==> config.mk <==
export PLATFORM = asap7
export DESIGN_NAME = sequence_generator
export DESIGN_NICKNAME = d
export VERILOG_FILES = /design/src/rtl/seq_gen_pkg.sv /design/src/rtl/seq_rom.sv /design/src/rtl/sequence_generator.sv
export SDC_FILE = /design/constraint.sdc
export NUM_CORES = 1
export LEC_CHECK = 0
export BUFFER_PORTS_ARGS = -buffer_cell BUFx2_ASAP7_75t_R
export CORE_AREA = 1 1 5.1 5.3
export CORNER = BC
export CTS_BUF_LIST = BUFx4_ASAP7_75t_R BUFx8_ASAP7_75t_R
export DETAILED_ROUTE_END_ITERATION = 6
export DIE_AREA = 0 0 6.1 6.3
export GPL_TIMING_DRIVEN = 1
export HOLD_SLACK_MARGIN = 3.0
export PLACE_DENSITY = 0.41
export SYNTH_ARGS = -nofsm -noshare
export SYNTH_HDL_FRONTEND = slang
export SYNTH_HIERARCHICAL = 1
export SYNTH_MINIMUM_KEEP_SIZE = 0
export SYNTH_SLANG_ARGS = --single-unit
==> constraint.sdc <==
# times in ps, capacitances in fF
create_clock -name clk -period 230 [get_ports clk]
set_clock_uncertainty 10 [all_clocks]
set_input_delay 11.5 -clock clk [delete_from_list [all_inputs] [get_ports clk]]
set_output_delay 11.5 -clock clk [all_outputs]
set_load 2 [all_outputs]
==> src/rtl/seq_gen_pkg.sv <==
// Shared constants and types for the 3-bit Johnson-style sequence generator.
// The step table, its valid length and the code type live here so the ROM
// and the top agree on a single definition.
package seq_gen_pkg;

  localparam int SEQ_W   = 3;
  localparam int SEQ_LEN = 6;

  typedef logic [SEQ_W-1:0] seq_code_t;
  typedef logic [2:0]       seq_idx_t;

  // Index of the final valid step; the step after it wraps back to 0.
  localparam seq_idx_t LAST_IDX = seq_idx_t'(SEQ_LEN - 1);

  // Entries 6..7 are unused and decode to 000, so an illegal index can never
  // produce 010 or 101 on the output.
  localparam seq_code_t SEQ_TABLE [0:7] = '{
    3'b000, 3'b001, 3'b011, 3'b111,
    3'b110, 3'b100, 3'b000, 3'b000
  };

endpackage

==> src/rtl/seq_rom.sv <==
// Combinational step-index to code lookup over SEQ_TABLE.
module seq_rom
  import seq_gen_pkg::*;
(
  input  logic [2:0]       idx,
  output logic [SEQ_W-1:0] code
);

  // Pure table read; every index has an entry, so no default is needed.
  always_comb begin
    code = SEQ_TABLE[idx];
  end

endmodule

==> src/rtl/sequence_generator.sv <==
// Free-running 3-bit sequence generator: 000->001->011->111->110->100->000.
// Q is registered and looked up from the index the register is about to hold,
// so Q and idx always move together on the same edge.
// Optional feature: define SEQGEN_WRAP_EN to add the registered `wrap` flag,
// high for the one cycle in which Q returns to 000 from the last step.
module sequence_generator
  import seq_gen_pkg::*;
(
  input  logic             clk,
  input  logic             clear,
  output logic [SEQ_W-1:0] Q
`ifdef SEQGEN_WRAP_EN
  ,
  output logic             wrap
`endif
);

  seq_idx_t  idx;
  seq_idx_t  idx_next;
  seq_code_t code_next;

  // Next step index: advance, wrap after the last step, and pull any
  // out-of-range index (e.g. after an upset) straight back to step 0.
  always_comb begin
    // NOTE: assigning a default first keeps every path driven, so no latch is inferred.
    idx_next = idx + 3'd1;
    if (idx >= LAST_IDX) begin
      idx_next = '0;
    end
  end

  seq_rom u_rom (
    .idx  (idx_next),
    .code (code_next)
  );

  // Index and output code registers; clear is synchronous and wins over run.
  always_ff @(posedge clk) begin
    // NOTE: state registers use non-blocking assignments so every flop samples pre-edge values.
    if (clear) begin
      idx <= '0;
      Q   <= '0;
    end else begin
      idx <= idx_next;
      Q   <= code_next;
    end
  end

`ifdef SEQGEN_WRAP_EN
  // Wrap flag: set only on a genuine last-step -> step-0 transition, so the
  // illegal-index recovery path leaves it low.
  always_ff @(posedge clk) begin
    if (clear) begin
      wrap <= 1'b0;
    end else begin
      wrap <= (idx == LAST_IDX);
    end
  end
`endif

endmodule

## Word-level counts from Yosys, hierarchy flattened

Memory sizes are Yosys's and may differ from the RTL's. A register that Yosys moved wholly into a read port is not among the register bits.
Index checks and enable logic that the tools add are counted.

- $add $sub $neg: 1
- $mul: 0
- Div/mod/pow operators: 0
- $lt $le $gt $ge: 1
- Equality and inequality tests: 0
- Shifts and indexed selects: 0
- Muxes and demuxes: 1
- Bitwise logic cells: 1
- Reduce and logical (&&, ||, !) cells: 0

Operators with widths:

| kind | count |
|---|---|
| 3-bit inverter with 4-bit output | 1 |
| 3-bit by 1-bit adder with 3-bit output (second input constant) | 1 |
| 3-bit >= comparator (second input constant) | 1 |
| 3-bit two-way mux | 1 |

- Bits in registers: 3
- Latch bits: 0
- RAM bits: 0
- ROM bits: 24
- Output and inout port bits: 3
- Logic and storage cells: 6
- Memories kept: 1

Memories:

| memory | depth | width | rd ports | clocked after memory_dff | wr ports | line | RTL |
|---|---|---|---|---|---|---|---|
| (name not given) | 8 | 3 | 1 | 1 | 0 | seq_rom.sv:11 | `code = SEQ_TABLE[idx];` |

## Logic depth before layout (Yosys ltp)

Gate-level depths: netlist of run 1.

- Depth after elaboration: 3
- Gate-level depth with buffers: 7
- Gate-level depth less buffers: 7

## By module

Netlist of run 1, hierarchy kept.

Modules (own cells, without submodules):

| module | instances | cells each | area an instance (um2) |
|---|---|---|---|
| sequence_generator | 1 | 23 | 3.237 |
| seq_rom | 1 | 7 | 0.598 |

## Worst setup path before layout of run 1

No wires, ideal clock.

- Path type: flip-flop to flip-flop
- Start point: register idx[2]
- End point: register Q[1]
- Library setup time: 15.0 ps
- Arrival time: 138.9 ps
- Data required time: 205.0 ps
- Slack: 66.1 ps
- Cell stages (with the launch flop): 8
- Period minus slack after synthesis: 163.9 ps
- Path through: DFFHQNx1 -> INVx3 -> AND3x1 -> OR2x2 -> INVx2 -> OR3x1 -> OAI21x1 -> AND2x2

- Cells in the longest elaborated chain, start to end: 3

RTL lines:

| element | line | RTL |
|---|---|---|
| start: declaration | sequence_generator.sv:18 | `seq_idx_t idx;` |
| start signal: assignment | sequence_generator.sv:44 | `idx <= idx_next;` |
| 3-bit by 1-bit adder with 3-bit output / 3-bit >= comparator (equally long branches) | sequence_generator.sv:26, sequence_generator.sv:27 |  |
| 3-bit two-way mux * | sequence_generator.sv:27 | `if (idx >= LAST_IDX) begin` |
| net idx_next[2] | sequence_generator.sv:19 | `seq_idx_t idx_next;` |
| 3-bit inverter with 4-bit output (implied by the code) * | seq_rom.sv:11 |  |
| end: declaration | sequence_generator.sv:11 | `output logic [SEQ_W-1:0] Q` |

Mark *: on every way through the listed nets, which the timed path passes. The rest lies on a longest branch.
A chain may end at the register's enable or synchronous reset.

## Worst setup path after layout of run 1

Same ends and word-level chain as after synthesis.

==> flow_summary.json, run 1 <==
{
  "dr.pass1.iters": 1,
  "final-max-slew-violation-count": 0,
  "synth-warning-count": 33,
  "max_slew.worst_pin.slew_ps": 38.1,
  "post-cts-setup-buffers": 0,
  "timing.setup.tns_ps": 0,
  "floorplan.die.width_um": 6.10,
  "stdcell_area_um2": 5.38,
  "final-instance-count-excl-fill": 68,
  "num_vias": 240,
  "grt_start_max_net_pins": 7,
  "finalCritPeriodShare_pct": 71.8,
  "clk_pin_slew_ps": 8,
  "totalPowerFinal_mw": 0.121,
  "setup.worst_path.end_class": "flop",
  "synth_adder_area_share_pct": 0,
  "place_hpwl_um": 41.2,
  "leakagePower_nw": 3.02,
  "critical_path_class": "reg -> reg",
  "grt_pass1_vias": 263,
  "outcome": "finished, final reports clean",
  "design.portCount": 5,
  "layout-area-overhead-vs-synth_pct": 40.3,
  "max-slew-margin-rel_pct": 88.1,
  "gpl.final_weighted_congestion": 0.457,
  "synthXorXnorAreaFrac_pct": 4.56,
  "place_ws_ps": 60.8,
  "detail-route-antenna-nets": 0,
  "place.port_buffers": 4,
  "post_drt_wl_per_cell_um": 0.735,
  "hp-class": "in -> reg",
  "die_y_um": 6.30,
  "layout.filler_cells": 85,
  "max_cap_check_violation_count": 0,
  "clock_sinks": 6,
  "dominant_combinational_cell_family_by_area_after_synthesis": "simple AND/OR/NAND/NOR gates",
  "post_synth_num_cell_types": 13,
  "critPathMaxStageDelay_ps": 46,
  "grt_setup_unrepaired": "false",
  "grt_pass1_wl_um": 91,
  "fmaxAchievable_ghz": 6.05,
  "syn_area_per_cell_um2": 0.128,
  "design.core.area_um2": 16.4,
  "cp_slowest_cell": "DFFHQNx1",
  "fin_crit_ps": 165,
  "layout-drive-gt1-share_pct": 52.6,
  "h-tree-depth": 1,
  "final_core_utilization_pct": 32.8,
  "routed_via_density": 3.53,
  "startpoint_type": "flop",
  "placed_cells": 64,
  "floorplan.die_area_um2": 38.4,
  "postLayoutSetupSlackWorst_ps": 64.7,
  "synthesis.nets": 32,
  "arrival_ps": 180,
  "cts_inserted_buffers": 3,
  "timing.final.hold_violations": 0,
  "vdd_drop_max_v": 0.00383,
  "cts-root-to-sink-buffers": 2,
  "root_buffer": "BUFx4",
  "routed_wirelength_um": 50,
  "worstPathMaxFanout": 4,
  "synth_compound_area_share_pct": 13.7,
  "detail_route.drc_violations": 0,
  "placed_cell_area_um2": 5.00,
  "data_required_critical_path_ps": 245,
  "cts-resized-gates": 0,
  "syn_inst": 30,
  "design.final.nets": 42,
  "pwr_density_cell_nw_per_um2": 22400,
  "insertedDiodeCount": 0,
  "grt_util_all_layers_pct": 2.12,
  "overflow": 0,
  "yosys.area_share.simple_pct": 27.0,
  "clk-insertion-delay-late_ps": 33,
  "report.final.setup_viol": 0,
  "yosys_register_bits": 6,
  "synth_seq_area_share_pct": 45.6,
  "fp-row-count": 15,
  "synth.cell_area_um2": 3.84,
  "initial_core_util_pct": 23.4,
  "drtIter0Drc": 0,
  "worst_hold_slack_ps": 4.36,
  "crit_chain": "INVx3 -> AND3x1 -> OR2x2 -> INVx2 -> OR3x1 -> OAI21x1 -> AND2x2",
  "tritoncts": "built"
}
-- repair_timing --
| action | CTS | global route |
|---|---|---|
| hold buffers | 1 | 0 |
| setup endpoints to repair | 0 | 0 |
| endpoints found under the hold margin | 6 | 0 |
-- power by group --
| group | internal (mW) | switching, mW |
|---|---|---|
| clock network | 0.0309 | 0.0141 |
| logic | 0.0149 | 0.0113 |
| registers | 0.0459 | 0.00347 |
-- synthesized netlist by cell type --
master	n	share of area, %
OR2x2	1	2.3
OAI21x1	1	3.0
INVx1	5	5.7
AO21x2	1	2.7
OR3x1	1	2.3
OA21x2	3	8.0
INVx2	1	1.5
AND3x1	3	6.8
INVx3	1	1.9
NOR3x1	1	4.2
DFFHQNx1	6	46
XOR2x1	1	4.6
AND2x2	5	11
-- critical path, delay by kind of cell, from the launching register on --
family	cells	cell delay [ps]
AO/OA/AOI/OAI	1	6
buffers and inverters	2	17
flip-flops	1	46
AND/OR/NAND/NOR	4	76
-- cells in the final DEF, fill, tap and decap left out --
cell	n
OA21x2	3
AO21x2	1
OR2x2	1
NOR3x1	1
BUFx4	3
INVx2	1
AND2x2	5
INVx3	1
INVx1	5
AND3x1	3
OR3x1	1
DFFHQNx1	6
XOR2x1	1
BUFx2	5
OAI21x1	1
-- state kept, by name, summed over array words and instances, names as in the netlist --
signal  cells
idx         3
Q           3
-- area by class of cell --
type	instances	area, um2	area share, %
Clock buffer	3	0.306	5.69
Inverter	7	0.350	6.50
Multi-Input combinational cell	17	1.74	32.2
Sequential cell	6	1.75	32.5
Tap cell	30	0.875	16.3
Timing Repair Buffer	5	0.365	6.78
-- kinds of logic after synthesis --
group | Yosys count
flip-flops | 6
buffers and inverters | 7
AND/OR/NAND/NOR | 11
AO/OA/AOI/OAI | 5
XOR/XNOR | 1
-- layer usage --
| layer | GRT usage (%) | routed length [um] | vias to the layer above | part of all wire, % |
|---|---|---|---|---|
| M6 | 0 | 0 | 0 | 0 |
| M3 | 3.17 | 20 | 8 | 40 |
| M5 | 1.63 | 2 | 0 | 4.0 |
| M2 | 3.79 | 20 | 122 | 40 |
| M7 | 0 | 0 | - | 0 |
| M4 | 2.18 | 6 | 3 | 12 |
| M1 | - | - | 107 | - |
-- path summary, 6_finish.rpt --
check / start / to / slack, ps / depth (start not counted)
worst max-delay path: idx[2] / Q[1] / 65 / 7
worst min-delay path: clear / idx[1] / 4 / 4
worst max register to register: idx[2] / Q[1] / 65 / 7
worst min register to register: idx[2] / idx[1] / 38 / 1
(Power assumes the default switching activity.)
==> inputs of run 2 (changes only) <==
==> constraint.sdc (replaced) <==
# times in ps, capacitances in fF
create_clock -name clk -period 155 [get_ports clk]
set_clock_uncertainty 10 [all_clocks]
set_input_delay 7.75 -clock clk [delete_from_list [all_inputs] [get_ports clk]]
set_output_delay 7.75 -clock clk [all_outputs]
set_load 2 [all_outputs]
==> run 2 against run 1 <==
  * The run now ends with setup timing unresolved
  * Worst setup slack got worse by 66 ps
  * Global-route usage increased by 0.34 points
  * First-iteration DRC count unchanged
  * Clock-buffer cell count unchanged
  * Combinational power increased by 60%
  * Via count increased by 5.0%
  * Register-to-register slack got worse by 66 ps
  * Non-clock buffer count increased by 4
  * Sequential power increased by 49%
==> flow_summary.json, run 2 (synthesized netlist as in run 1, its figures left out) <==
{
  "dr.pass1.iters": 1,
  "arrival_ps": 172,
  "grt_pass1_vias": 274,
  "max_cap_check_violation_count": 0,
  "whs_path_depth": 5,
  "vdd_drop_max_v": 0.00628,
  "pwr_density_cell_nw_per_um2": 32000,
  "register_area_um2": 1.78,
  "report.final.setup_viol": 1,
  "insertedDiodeCount": 0,
  "grt_pass1_wl_um": 104,
  "leakagePower_nw": 3.41,
  "layout-drive-gt1-share_pct": 61.9,
  "outcome": "finished, violations left",
  "placed_cell_area_um2": 5.09,
  "cp_slowest_cell": "DFFHQNx2",
  "max_slew.worst_pin.slew_ps": 28.0,
  "design.final.nets": 46,
  "num_vias": 252,
  "stdcell_area_um2": 5.73,
  "layout_commonest_cell": "BUFx2",
  "layout-area-overhead-vs-synth_pct": 49.4,
  "post_drt_wl_per_cell_um": 0.792,
  "grt_setup_unrepaired": "true",
  "worst_r2r_endpoint": "Q[1]",
  "finalCritPeriodShare_pct": 101,
  "overflow": 0,
  "setup.worst_path.end_class": "flop",
  "gpl.final_weighted_congestion": 0.457,
  "ff2ff_setup_slack_ps": -1,
  "floorplan.die_area_um2": 38.4,
  "multi_input_comb_area_um2": 1.74,
  "h-tree-depth": 1,
  "routed_via_density": 3.50,
  "final-max-slew-violation-count": 0,
  "critPathMaxStageDelay_ps": 48,
  "max-slew-margin-rel_pct": 91.2,
  "worstPathMaxFanout": 4,
  "place.port_buffers": 4,
  "root_buffer": "BUFx4",
  "routed_wirelength_um": 57,
  "detail_route.drc_violations": 0,
  "drtIter0Drc": 0,
  "layout.filler_cells": 96,
  "crit_chain": "AND3x1 -> OR2x2 -> INVx2 -> OR3x1 -> OAI21x1 -> AND2x2",
  "clk-insertion-delay-late_ps": 34,
  "cts_inserted_buffers": 3,
  "worst_hold_slack_ps": 9.38,
  "grt_util_all_layers_pct": 2.46,
  "initial_core_util_pct": 23.4,
  "top_regs": "Q: 3 flops, idx: 3 flops",
  "fin_crit_ps": 156,
  "hp-class": "in -> reg",
  "whs_endpoint": "Q[0]",
  "design.portCount": 5,
  "place_hpwl_um": 43.9,
  "timing.reg2reg.worst_path_depth": 6,
  "timing.final.hold_violations": 0,
  "cts-root-to-sink-buffers": 2,
  "tritoncts": "built",
  "data_required_critical_path_ps": 171,
  "startpoint_type": "flop",
  "rr_startpoint": "idx[0]",
  "postLayoutSetupSlackWorst_ps": -1.16,
  "clock_sinks": 6,
  "detail-route-antenna-nets": 0,
  "hold_path_startpoint": "clear",
  "die_y_um": 6.30,
  "failing_checks": "setup timing",
  "clk_pin_slew_ps": 9,
  "critical_path_class": "reg -> reg",
  "grt_start_max_net_pins": 5,
  "floorplan.die.width_um": 6.10,
  "fmaxAchievable_ghz": 6.40,
  "fp-row-count": 15,
  "design.core.area_um2": 16.4,
  "layout.cells.most_common_list": "BUFx2 (7), INVx1 (5), AND2x2 (5)"
}
-- run 2: cell count changes in the layout (fill, tap and decap cells not counted), sizes merged --
cell / previous run / this run
BUF: 8 / 12
-- run 2: power by group --
group          total [mW]  leakage [nW]  internal, mW  switching (mW)
registers          0.0738          1.04        0.0687         0.00501
clock network      0.0674         0.228        0.0459          0.0215
logic              0.0420          2.15        0.0245          0.0175
total               0.183          3.41         0.139          0.0440
-- run 2: timing repair --
item                       CTS  global route
setup buffers                1             0
cloned                       0             0
setup endpoints to repair    2             2
hold endpoints to repair     6             0
gates resized for setup      2             0
hold buffers                 3             0
pin swaps                    0             1
-- run 2: cell type report --
class	instances	area share, %
timing repair buffer	9	12.0
inverter	7	6.11
sequential	6	31.0
tap	30	15.3
clock buffer	3	5.34
multi-input combinational	17	30.3
-- run 2: how the worst max path moves through the flow --
stage / from / to / slack, ps
floorplan: idx[2] / Q[1] / -8
global placement: idx[2] / Q[1] / -9
detailed placement: idx[2] / Q[1] / -11
CTS: idx[0] / Q[2] / -1
global route: idx[0] / Q[1] / -5
finish: idx[0] / Q[1] / -1
-- run 2: critical path: cells and delay by family (launching register included) --
kind	cells	cell delay, ps
simple gates	4	76
flops	1	48
buf+inv	1	6
compound gates	1	6
-- run 2: layer usage --
metal | track usage, % | routed length, um | up-vias
M3 | 4.31 | 26 | 12
M4 | 1.49 | 5 | 5
M1 | - | - | 116
M2 | 3.56 | 20 | 119
M6 | 0 | 0 | 0
M7 | 0 | 0 | -
M5 | 2.94 | 4 | 0
-- run 2: through the flow --
step | setup TNS (ps) | total power, mW | utilization, % | cells | setup WS, ps
2_1_floorplan | -13.8 | 0.106 | - | 30 | -7.53
3_3_place_gp | -17.0 | 0.114 | 31.0 | 65 | -8.89
3_5_place_dp | -20.7 | 0.115 | 31.0 | 65 | -11.4
4_1_cts | -2.17 | 0.185 | 34.9 | 72 | -1.43
5_1_grt | -8.53 | 0.190 | 34.9 | 72 | -4.78
6_report | -1.16 | 0.183 | 34.9 | 72 | -1.16
==> inputs of run 3 (changes only) <==
--- a/config.mk
+++ b/config.mk
@@ -5,6 +5,7 @@
 export SDC_FILE = /design/constraint.sdc
 export NUM_CORES = 1
 export LEC_CHECK = 0
+export ABC_AREA = 1
 export BUFFER_PORTS_ARGS = -buffer_cell BUFx2_ASAP7_75t_R
 export CORE_AREA = 1 1 5.1 5.3
 export CORNER = BC
@@ -13,7 +14,7 @@
 export DIE_AREA = 0 0 6.1 6.3
 export GPL_TIMING_DRIVEN = 1
 export HOLD_SLACK_MARGIN = 3.0
-export PLACE_DENSITY = 0.41
+export PLACE_DENSITY = 0.44
 export SYNTH_ARGS = -nofsm -noshare
 export SYNTH_HDL_FRONTEND = slang
 export SYNTH_HIERARCHICAL = 1
==> run 3 against run 2 <==
  * Critical path depth increased by 2
  * Final area increased by 11%
  * Core utilization increased by 3.7 points
  * Fmax increased by 5.6%
  * Non-clock buffer count increased by 2
  * Register-to-register slack improved by 8 ps
  * The run now ends clean
  * Routed wire length increased by 8.8%
  * Critical path type unchanged
  * First-iteration DRC count unchanged
  * Flip-flop and latch count unchanged
  * Via count increased by 12%
==> flow_summary.json, run 3 <==
{
  "synth.cell_area_um2": 4.33,
  "cts_inserted_buffers": 3,
  "top_regs": "Q: 3 flops, idx: 3 flops",
  "detail-route-antenna-nets": 0,
  "synth.top_cells.by_count": "INVx1 (10), DFFHQNx1 (6), NOR2x1 (6)",
  "synth_compound_area_share_pct": 15.8,
  "syn_area_per_cell_um2": 0.117,
  "grt_pass1_wl_um": 114,
  "dr_wl_m4_um": 5,
  "synth.top_cell.area_share_pct": 40.4,
  "max_slew.worst_pin.slew_ps": 32.0,
  "worst_r2r_endpoint": "Q[2]",
  "critPathMaxStageDelay_ps": 46,
  "layout-drive-gt1-share_pct": 40.0,
  "cell_class_contributing_the_biggest_share_of_worst_path_delay": "flip-flops",
  "final_core_utilization_pct": 38.7,
  "report.final.setup_viol": 0,
  "overflow": 0,
  "whs_path_depth": 4,
  "detailroute.wirelength.m3_um": 27,
  "crit_chain": "INVx1 -> AOI21x1 -> NOR2x1 -> INVx2 -> NAND2x1 -> OAI21x1 -> INVx1 -> NOR2x1",
  "timing.setup.tns_ps": 0,
  "initial_core_util_pct": 26.4,
  "leakagePower_nw": 3.32,
  "layout-area-overhead-vs-synth_pct": 46.5,
  "root_buffer": "BUFx4",
  "clk_pin_slew_ps": 9,
  "design.portCount": 5,
  "max-slew-margin-rel_pct": 90.0,
  "ff2ff_setup_slack_ps": 7,
  "yosys_register_bits": 6,
  "layout.cells.most_common_list": "INVx1 (9), NOR2x1 (6), BUFx2 (6)",
  "synth-warning-count": 33,
  "tritoncts": "built",
  "startpoint_type": "flop",
  "design.core.area_um2": 16.4,
  "num_vias": 282,
  "design.final.nets": 54,
  "post_drt_wl_per_cell_um": 0.775,
  "fmaxAchievable_ghz": 6.77,
  "synth_largest_area_cell": "DFFHQNx1",
  "cp_num_buf_inv": 3,
  "syn_inst": 37,
  "insertedDiodeCount": 0,
  "cts-root-to-sink-buffers": 2,
  "floorplan.die.width_um": 6.10,
  "post_synth_num_cell_types": 11,
  "clock_sinks": 6,
  "yosys.area_share.simple_pct": 29.3,
  "h-tree-depth": 1,
  "max_cap_check_violation_count": 0,
  "worstPathMaxFanout": 3,
  "synth_adder_area_share_pct": 0,
  "layout_commonest_cell": "INVx1",
  "arrival_ps": 163,
  "timing.reg2reg.worst_path_depth": 8,
  "detail_route.wirelength.m2_um": 24,
  "floorplan.die_area_um2": 38.4,
  "whs_endpoint": "Q[2]",
  "synthXorXnorAreaFrac_pct": 0,
  "clk-insertion-delay-late_ps": 34,
  "synthesis.nets": 39,
  "detail_route.drc_violations": 0,
  "post-cts-setup-buffers": 0,
  "place_hpwl_um": 51,
  "dr.pass1.iters": 1,
  "die_y_um": 6.30,
  "cp_slowest_cell": "DFFHQNx1",
  "timing.final.hold_violations": 0,
  "post_synth_main_area_contributors": "DFFHQNx1 (40%), NOR2x1 (12%), NOR3x1 (11%), INVx1 (10%), OAI21x1 (8.1%)",
  "grt_util_all_layers_pct": 2.61,
  "finalCritPeriodShare_pct": 95.4,
  "place.port_buffers": 4,
  "fin_crit_ps": 148,
  "drtIter0Drc": 0,
  "critical_path_class": "reg -> reg",
  "grt_pass1_vias": 294,
  "routed_via_density": 3.53,
  "vdd_drop_max_v": 0.00491,
  "outcome": "finished, final reports clean",
  "synth_top_flop_cell": "DFFHQNx1",
  "fp-row-count": 15,
  "dominant_combinational_cell_family_by_area_after_synthesis": "simple AND/OR/NAND/NOR gates",
  "gpl.final_weighted_congestion": 0.457,
  "pwr_density_cell_nw_per_um2": 30200,
  "synth_seq_area_share_pct": 40.4,
  "synth_most_common_cell": "INVx1",
  "grt_start_max_net_pins": 7,
  "hp-class": "in -> reg",
  "routed_wirelength_um": 62,
  "data_required_critical_path_ps": 171,
  "grt_setup_unrepaired": "false",
  "synthArstFlopShare_pct": 0,
  "final-max-slew-violation-count": 0,
  "setup.worst_path.end_class": "flop",
  "hold_path_startpoint": "clear",
  "rr_startpoint": "idx[2]"
}
run 3: cell count changes after synthesis, sizes merged, moves of 3 or more:
| cell | previous run | this run |
|---|---|---|
| AND2 | 5 | 1 |
| AND3 | 3 | 0 |
| INV | 7 | 12 |
| NOR2 | 0 | 6 |
run 3: area by class of cell:
| cell class | instances | area [um2] |
|---|---|---|
| fill | 93 | 10.1 |
| multi-input combinational | 18 | 1.95 |
| sequential | 6 | 1.76 |
| timing repair buffer | 11 | 0.875 |
| tap | 30 | 0.875 |
| inverter | 12 | 0.569 |
| clock buffer | 3 | 0.306 |
run 3: kinds of logic (layout without fill, tap and decap cells):
logic type	Yosys count	count (layout)
DFF	6	6
and+or+nand+nor	12	12
AOI/OAI and AO/OA	6	6
buffers and inverters	13	26
run 3: worst max path at each step:
stage                      start   end  slack (ps)  cells after the start
final                     idx[2]  Q[2]           7                      8
after global routing      idx[2]  Q[2]         0.2                      8
after CTS                 idx[0]  Q[2]           5                      8
after detailed placement  idx[0]  Q[2]         0.6                      8
after global placement    idx[0]  Q[1]           3                      7
after floorplan           idx[0]  Q[2]        -0.6                      7
run 3: worst min-delay path, delay by kind of cell:
family	cells	cell delay (ps)
buffers and inverters	3	41
AND/OR/NAND/NOR	1	11
run 3: power breakdown:
group / switching, mW / leakage (nW) / total, mW / internal [mW]
registers: 0.00477 / 0.999 / 0.0731 / 0.0683
logic: 0.0280 / 2.09 / 0.0512 / 0.0232
clock network: 0.0211 / 0.228 / 0.0670 / 0.0459
run 3: timing repair:
item                                    CTS  global route
hold endpoints to repair                  6             0
endpoints found under the setup margin    0             2
hold buffers                              2             0
resized for setup                         0             1
run 3: through the flow:
stage	area, um2	hold slack [ps]	power, mW	setup slack, ps	instances
2_1_floorplan	4.34	16.5	0.111	-0.609	37
3_5_place_dp	5.88	19.1	0.125	0.616	75
6_report	6.34	6.11	0.191	7.19	80
5_1_grt	6.34	7.20	0.198	0.238	80
4_1_cts	6.33	5.90	0.193	4.87	80
3_3_place_gp	5.88	18.7	0.124	2.88	75
run 3: routing by layer:
| metal | vias up | part of all wire (%) | GRT usage [%] |
|---|---|---|---|
| M1 | 133 | - | - |
| M7 | - | 0 | 0 |
| M4 | 4 | 8.1 | 1.15 |
| M3 | 10 | 44 | 4.31 |
| M2 | 135 | 39 | 4.69 |
| M6 | 0 | 0 | 0 |
| M5 | 0 | 6.5 | 2.94 |
